$ cat src/rtl/key_pkg.sv
// Shared types and constants for the push-button conditioning front end.
// Keys are active-low at the pins and active-high everywhere downstream.
package key_pkg;

  typedef enum logic [1:0] {
    IDLE,
    PRESS_WAIT,
    PRESSED,
    RELEASE_WAIT
  } key_state_t;

  localparam int DEBOUNCE_DEFAULT = 1000000;
  localparam int DEBOUNCE_SIM     = 4;

endpackage

$ cat src/rtl/debounce_channel.sv
// One key: two-flop synchroniser, stability counter, FSM and strobes.
// A level change is accepted after DEBOUNCE_CYCLES identical samples.
module debounce_channel
  import key_pkg::*;
#(
  parameter int DEBOUNCE_CYCLES = DEBOUNCE_DEFAULT
) (
  input  logic clk,
  input  logic rst_n,
  input  logic key_raw,
  output logic level,
  output logic press,
  output logic rel,
  output logic press_nxt
);

  localparam int CNT_W = $clog2(DEBOUNCE_CYCLES + 1);
  localparam logic [CNT_W-1:0] LAST =
    CNT_W'(DEBOUNCE_CYCLES - 1);

  logic [1:0]       sync;
  logic             s;
  key_state_t       state;
  key_state_t       state_nxt;
  logic [CNT_W-1:0] cnt;
  logic [CNT_W-1:0] cnt_nxt;
  logic             at_last;
  logic             level_nxt;
  logic             rel_nxt;

  // Idles high so a reset looks like a released key.
  always_ff @(posedge clk or negedge rst_n) begin
    if (!rst_n) begin
      sync <= 2'b11;
    end else begin
      sync <= {sync[0], key_raw};
    end
  end

  assign s       = ~sync[1];
  assign at_last = (cnt == LAST);

  always_ff @(posedge clk or negedge rst_n) begin
    if (!rst_n) begin
      state <= IDLE;
      cnt   <= '0;
    end else begin
      state <= state_nxt;
      cnt   <= cnt_nxt;
    end
  end

  always_comb begin
    state_nxt = state;
    cnt_nxt   = '0;
    unique case (state)
      IDLE: begin
        if (s) begin
          state_nxt = PRESS_WAIT;
          cnt_nxt   = CNT_W'(1);
        end
      end
      PRESS_WAIT: begin
        if (!s) begin
          state_nxt = IDLE;
        end else if (at_last) begin
          state_nxt = PRESSED;
        end else begin
          cnt_nxt = cnt + CNT_W'(1);
        end
      end
      PRESSED: begin
        if (!s) begin
          state_nxt = RELEASE_WAIT;
          cnt_nxt   = CNT_W'(1);
        end
      end
      RELEASE_WAIT: begin
        if (s) begin
          state_nxt = PRESSED;
        end else if (at_last) begin
          state_nxt = IDLE;
        end else begin
          cnt_nxt = cnt + CNT_W'(1);
        end
      end
    endcase
  end

  always_comb begin
    level_nxt = (state_nxt == PRESSED) ||
                (state_nxt == RELEASE_WAIT);
    press_nxt = (state == PRESS_WAIT) &&
                (state_nxt == PRESSED);
    rel_nxt   = (state == RELEASE_WAIT) &&
                (state_nxt == IDLE);
  end

  always_ff @(posedge clk or negedge rst_n) begin
    if (!rst_n) begin
      level <= 1'b0;
      press <= 1'b0;
      rel   <= 1'b0;
    end else begin
      level <= level_nxt;
      press <= press_nxt;
      rel   <= rel_nxt;
    end
  end

endmodule

$ cat src/rtl/key_conditioner.sv
// Board key front end: NUM_KEYS independent debounce channels
// plus a registered any-press strobe for single-step control.
module key_conditioner
  import key_pkg::*;
#(
  parameter int NUM_KEYS        = 4,
  parameter int DEBOUNCE_CYCLES = DEBOUNCE_DEFAULT
) (
  input  logic                CLOCK_50,
  input  logic                RESET_N,
  input  logic [NUM_KEYS-1:0] KEY,
  output logic [NUM_KEYS-1:0] key_level,
  output logic [NUM_KEYS-1:0] key_press,
  output logic [NUM_KEYS-1:0] key_release,
  output logic                any_press
);

  logic [NUM_KEYS-1:0] press_nxt;

  for (genvar i = 0; i < NUM_KEYS; i++) begin : g_ch
    debounce_channel #(
      .DEBOUNCE_CYCLES(DEBOUNCE_CYCLES)
    ) u_ch (
      .clk      (CLOCK_50),
      .rst_n    (RESET_N),
      .key_raw  (KEY[i]),
      .level    (key_level[i]),
      .press    (key_press[i]),
      .rel      (key_release[i]),
      .press_nxt(press_nxt[i])
    );
  end

  always_ff @(posedge CLOCK_50 or negedge RESET_N) begin
    if (!RESET_N) begin
      any_press <= 1'b0;
    end else begin
      any_press <= |press_nxt;
    end
  end

endmodule

$ cat config.mk
export PLATFORM = asap7
export DESIGN_NAME = key_conditioner
export DESIGN_NICKNAME = d
export VERILOG_FILES = /design/src/rtl/key_pkg.sv /design/src/rtl/debounce_channel.sv /design/src/rtl/key_conditioner.sv
export SDC_FILE = /design/constraint.sdc
export NUM_CORES = 1
export LEC_CHECK = 0
export BUFFER_PORTS_ARGS = -buffer_cell BUFx2_ASAP7_75t_R
export CAP_MARGIN = 20
export CORE_ASPECT_RATIO = 0.8
export CORE_MARGIN = 1
export CORE_UTILIZATION = 56
export CORNER = WC
export DETAILED_ROUTE_END_ITERATION = 10
export GPL_TIMING_DRIVEN = 0
export HOLD_SLACK_MARGIN = 6.0
export PLACE_DENSITY_LB_ADDON = 0.25
export SETUP_SLACK_MARGIN = 5.0
export SLEW_MARGIN = 10
export SYNTH_ARGS = -nofsm -noshare
export SYNTH_HDL_FRONTEND = slang
export SYNTH_SLANG_ARGS = --single-unit
$ cat constraint.sdc
# times in ps, capacitances in fF
create_clock -name CLOCK_50 -period 500 [get_ports CLOCK_50]
set_input_delay 100 -clock CLOCK_50 [delete_from_list [all_inputs] [get_ports CLOCK_50]]
set_output_delay 100 -clock CLOCK_50 [all_outputs]
set_load 2 [all_outputs]
==> results of run 1 <==
==> worst paths after layout <==
path                                           startpoint                             end  slack [ps]  cells after the start
setup / recovery            g_ch[3].u_ch.cnt[4]$_DFF_PN0_  g_ch[3].u_ch.cnt[18]$_DFF_PN0_           8                      7
hold / removal                                     KEY[0]  g_ch[0].u_ch.sync[0]$_DFF_PN1_          21                      2
setup reg to reg            g_ch[3].u_ch.cnt[4]$_DFF_PN0_  g_ch[3].u_ch.cnt[18]$_DFF_PN0_           8                      7
hold reg to reg            g_ch[0].u_ch.sync[0]$_DFF_PN1_  g_ch[0].u_ch.sync[1]$_DFF_PN1_          63                      1
max in group asynchronous                         RESET_N  g_ch[2].u_ch.sync[1]$_DFF_PN1_         302                      4
min in group asynchronous                         RESET_N  g_ch[0].u_ch.cnt[15]$_DFF_PN0_          21                      2
==> layout make-up <==
type | instances | area, µm² | area share (%)
sequential | 105 | 39.8 | 46.9
multi-input combinational | 288 | 28.8 | 33.9
tie | 105 | 4.59 | 5.41
timing repair buffer | 51 | 4.37 | 5.15
tap | 74 | 2.16 | 2.54
inverter | 44 | 1.92 | 2.27
buffer | 23 | 1.75 | 2.06
clock buffer | 12 | 1.24 | 1.46
clock inverter | 4 | 0.335 | 0.395
==> metal layers <==
layer  global-route usage (%)  wire, µm  share of wire, %  vias to the layer above
M7                          0         0                 0                        -
M6                          0         0                 0                        0
M5                       2.04        21               1.9                        0
M4                       2.58        99               8.9                       19
M3                       16.3       576                52                      212
M2                       18.5       420                38                     2654
M1                          -         -                 -                     1793
==> through the flow <==
step                      power (W)  utilization [%]
after floorplan            0.000132                -
after global placement     0.000137             63.7
after detailed placement   0.000139             64.3
after CTS                  0.000237             66.7
after global routing       0.000245             67.3
final                      0.000236             67.3
==> state kept, by name, summed over array words and instances (netlist names) <==
signal	flops
g_ch.u_ch.cnt	80
g_ch.u_ch.sync	8
g_ch.u_ch.state	5
g_ch.u_ch.press	4
g_ch.u_ch.rel	4
g_ch.u_ch.level	3
any_press	1
==> what timing repair did <==
| action | CTS | global route |
|---|---|---|
| hold buffers | 5 | 0 |
| endpoints found under the hold margin | 26 | 0 |
| setup buffers | 15 | 11 |
| endpoints found under the setup margin | 35 | 10 |
| pin swaps | 3 | 13 |
| gates resized for setup | 1 | 1 |
==> synthesized netlist by cell type (4+ instances only) <==
| master | number | area share [%] |
|---|---|---|
| OR2x2 | 12 | 1.5 |
| OR4x1 | 29 | 4.1 |
| OR3x1 | 39 | 4.7 |
| NOR2x1 | 4 | 0.48 |
| INVx1 | 44 | 2.7 |
| OA21x2 | 8 | 1.1 |
| DFFASRHQNx1 | 105 | 55 |
| XNOR2x2 | 8 | 1.8 |
| OAI21x1 | 20 | 3.2 |
| OR5x1 | 14 | 2.3 |
| XOR2x2 | 14 | 3.1 |
| BUFx2 | 22 | 2.2 |
| AND3x1 | 62 | 7.5 |
| AND2x2 | 20 | 2.4 |
| OA211x2 | 4 | 0.65 |
| NAND2x1 | 48 | 5.8 |
==> cell families after synthesis <==
| logic type | count (synthesis) | synth area share [%] |
|---|---|---|
| AND/OR/NAND/NOR | 234 | 29.8 |
| other | 1 | 0.0605 |
| flip-flops | 105 | 55.0 |
| XOR/XNOR | 22 | 4.88 |
| AO/OA/AOI/OAI | 32 | 5.00 |
| buffers and inverters | 69 | 5.24 |
==> report_power, final <==
group / leakage, nW / switching (W) / internal (W)
Sequential: 199 / 0.00000156 / 0.000114
Clock: 25.3 / 0.0000629 / 0.0000368
Combinational: 611 / 0.0000133 / 0.00000709
Total: 835 / 0.0000778 / 0.000158
==> flow_summary.yaml, run 1 <==
die:
  start_util_pct: 57.3
  die_area_um2: 179
  die_h_um: 12.2
  ios: 19
  floorplan.rows: 37
  dieWidth_um: 14.7
  fp.coreArea_um2: 126
global_routing:
  grt_pass1_wl_um: 1900
  gr-total-overflow: 0
  grt_pass1_vias: 4447
  grt_max_degree: 46
  grt_usage_pct: 8.00
sta:
  maxSlewHeadroom_pct: 68.9
  hold_viol_final: 0
  setup_violations: 0
  timing.final.crit_period_ps: 492
  tightest_slew_ps: 99.7
  max_freq_ghz: 2.03
  rsz0062_at_grt: "yes"
  drv_slew: 0
  tns_ps: 0
  fin_ws_ps: 8.39
  period_share_pct: 98.3
  clock_skew_ps: 7.78
  holdWs_ps: 21.0
detailed_routing:
  dr.pass1.iters: 4
  ant_nets: 0
  drc: 0
  drt-initial-drc-count: 71
  viasPerCell: 6.63
  wirelength_um: 1120
  vias: 4678
  routedWlPerCell_um: 1.58
yosys:
  synth_seq_cells: 105
  synthArstFlopShare_pct: 100
  synth.distinct_cells: 23
  seq_area_frac_synth_pct: 55.0
  synth_cells: 463
  synth_warnings: 1
  avgSynthCellArea_um2: 0.156
  synth_flop_cell: "DFFASRHQNx1"
  synth_area_um2: 72.3
placed_design:
  dp_hpwl_um: 785
  dpl_cell_area_um2: 81.2
  dp.cells: 661
  place_congestion: 0.562
  pre_cts_ws_ps: -20.4
  portBuffers: 18
setup_path:
  cp_max_fo: 10
  cp_num_buf_inv: 2
  crit_type: "flop to flop"
  crit_path_start_kind: "flop"
  crit_path_top_delay_cell: "DFFASRHQNx1"
  cp.required_ps: 571
  path_delay_family: "simple AND/OR/NAND/NOR gates"
  arrival_ps: 563
  end_kind: "flop"
  cp_slowest_stage_delay_ps: 107
  path_cells: "OR5x1, OR4x1, BUFx3, OR4x1, OAI21x1, OA211x2, BUFx3"
cells_and_area:
  area_delta_synth_final_pct: 17.5
  antenna_cells: 0
  layout.nets: 633
  fin_area_um2: 85.0
  n_fill_cell: 625
  drive_gt1_share_pct: 24.8
  final_cells: 706
  layout_common_cells: "DFFASRHQNx1, TIEHIx1, BUFx2"
clock_tree:
  clk_latency_ps: 98
  clock_path_buffers: 2
  numCtsBuffers: 9
  htreeDepth: 3
  clkTransAtPathRegs_ps: 45
  cts_tree: "done"
  clock-root-buffer: "BUFx4"
  cts_sinks: 105
power_and_ir_drop:
  power_density_nw_per_um2: 2780
  ir_worst_vdd_uv: 1480
  leakagePower_nw: 835
hold_path:
  hold_class: "input port to flop"
outcome:
  status: "completed"
flow_run:
  max_cap_viol_count: 0
(Power assumes the default switching activity.)
==> run 2: changes to the inputs <==
Settings changed: CTS_BUF_LIST from default to BUFx16f_ASAP7_75t_R, MAX_ROUTING_LAYER from default to M5, SLEW_MARGIN 10 to 15.
==> flow_summary.yaml, run 2 (synthesis results as in run 1) <==
outcome:
  status: "completed"
clock_tree:
  ctsHoldBuffers: 0
  numCtsBuffers: 9
  htreeDepth: 3
  clk_latency_ps: 67
  clock-root-buffer: "BUFx16f"
  cts_tree: "done"
  clock_path_buffers: 2
  cts_sinks: 105
  clkTransAtPathRegs_ps: 18
cells_and_area:
  largest_register_ffs: 80
  layout.nets: 635
  top_regs: "g_ch.u_ch.cnt x80, g_ch.u_ch.sync x8, g_ch.u_ch.state x5"
  antenna_cells: 0
  fin_area_um2: 86.9
  n_fill_cell: 641
  drive_gt1_share_pct: 24.8
  area_delta_synth_final_pct: 20.2
  largest_register: "g_ch.u_ch.cnt"
  layout_common_cells: "DFFASRHQNx1, TIEHIx1, BUFx2"
detailed_routing:
  drc: 0
  ant_nets: 0
  top_layer_used: "M5"
  wl_m4_um: 88
  m2_length_um: 437
  viasPerCell: 6.66
  wl_m3_um: 577
  vias: 4716
  dr.pass1.iters: 4
  drt-initial-drc-count: 98
  routedWlPerCell_um: 1.59
  wirelength_um: 1130
hold_path:
  hold_class: "input port to asynchronous set/reset pin"
placed_design:
  dp_hpwl_um: 785
  pre_cts_ws_ps: -21.7
  dpl_cell_area_um2: 81.2
  place_congestion: 0.608
  portBuffers: 18
sta:
  rsz0062_at_grt: "yes"
  tightest_slew_ps: 101
  timing.final.crit_period_ps: 490
  period_share_pct: 97.9
  drv_slew: 0
  maxSlewHeadroom_pct: 68.6
  setup_violations: 0
  max_freq_ghz: 2.04
  hold_viol_final: 0
  holdWs_ps: 27.3
  clock_skew_ps: 5.04
  fin_ws_ps: 10.4
die:
  die_area_um2: 179
  die_h_um: 12.2
  fp.coreArea_um2: 126
  floorplan.rows: 37
  start_util_pct: 57.3
  dieWidth_um: 14.7
  ios: 19
setup_path:
  cp.required_ps: 535
  crit_type: "flop to flop"
  arrival_ps: 524
  path_cells: "OR5x1, OR2x2, BUFx2, OR5x1, NAND2x1, OA211x2, BUFx2"
  end_kind: "flop"
  cp_max_fo: 8
  cp_slowest_stage_delay_ps: 105
  crit_path_top_delay_cell: "DFFASRHQNx1"
  crit_path_start_kind: "flop"
power_and_ir_drop:
  power_density_nw_per_um2: 3590
  total_power_w: 0.000312
  ir_worst_vdd_uv: 2190
  leakagePower_nw: 888
flow_run:
  max_cap_viol_count: 0
global_routing:
  grt_pass1_vias: 4402
  grt_pass1_wl_um: 1910
  grt_max_degree: 48
  gr-total-overflow: 0
  grt_usage_pct: 10.5
-- run 2: final timing paths --
check                                               start                              to  cells past startpoint  slack (ps)
min reg2reg                g_ch[0].u_ch.sync[0]$_DFF_PN1_  g_ch[0].u_ch.sync[1]$_DFF_PN1_                      1          65
min                                               RESET_N  g_ch[0].u_ch.cnt[15]$_DFF_PN0_                      1          27
max in group asynchronous                         RESET_N  g_ch[2].u_ch.sync[1]$_DFF_PN1_                      3         305
max                         g_ch[0].u_ch.cnt[3]$_DFF_PN0_  g_ch[0].u_ch.cnt[12]$_DFF_PN0_                      7          10
min in group CLOCK_50                              KEY[0]  g_ch[0].u_ch.sync[0]$_DFF_PN1_                      1          34
max reg2reg                 g_ch[0].u_ch.cnt[3]$_DFF_PN0_  g_ch[0].u_ch.cnt[12]$_DFF_PN0_                      7          10
-- run 2: what timing repair did --
item                       CTS  global route
gates resized for setup      1             1
setup buffers               15            16
cloned                       0             0
hold endpoints to repair     0             0
pin swaps                    4            11
setup endpoints to repair   35            13
-- run 2: layout make-up --
type,instances,area [µm²],share of cell area (%)
flip-flops and latches,105,39.8,45.8
multi-input cells,288,28.8,33.1
tie cells,105,4.59,5.28
repair buffers,51,4.40,5.06
clock buffers,9,2.89,3.32
well taps,74,2.16,2.48
inverters,44,1.92,2.21
plain buffers,25,1.91,2.20
clock inverters,7,0.481,0.553
-- run 2: metal layers --
layer	vias up	GRT usage, %
M1	1797	-
M2	2692	18.7
M3	204	16.4
M4	23	2.42
M5	0	2.16
M6	0	-
M7	-	-
-- run 2: per-stage QoR --
step                      std cells  utilization (%)  setup TNS, ps
after floorplan                 567                -              0
after global placement          659             63.7           -314
after detailed placement        661             64.3           -208
after CTS                       692             67.9              0
after global routing            708             68.9              0
final                           708             68.9              0
-- run 2: report_power, final --
group / leakage [nW] / internal (W) / total, W / switching, W
Clock: 70.4 / 0.000101 / 0.000174 / 0.0000735
Sequential: 199 / 0.000115 / 0.000117 / 0.00000156
Combinational: 618 / 0.00000695 / 0.0000208 / 0.0000132
Total: 888 / 0.000223 / 0.000312 / 0.0000883
-- run 2: critical path, delay by kind of cell (launching register included) --
kind	cells	cell delay (ps)
AO/OA/AOI/OAI	1	41
buffers and inverters	2	69
flip-flops	1	105
AND/OR/NAND/NOR	4	240
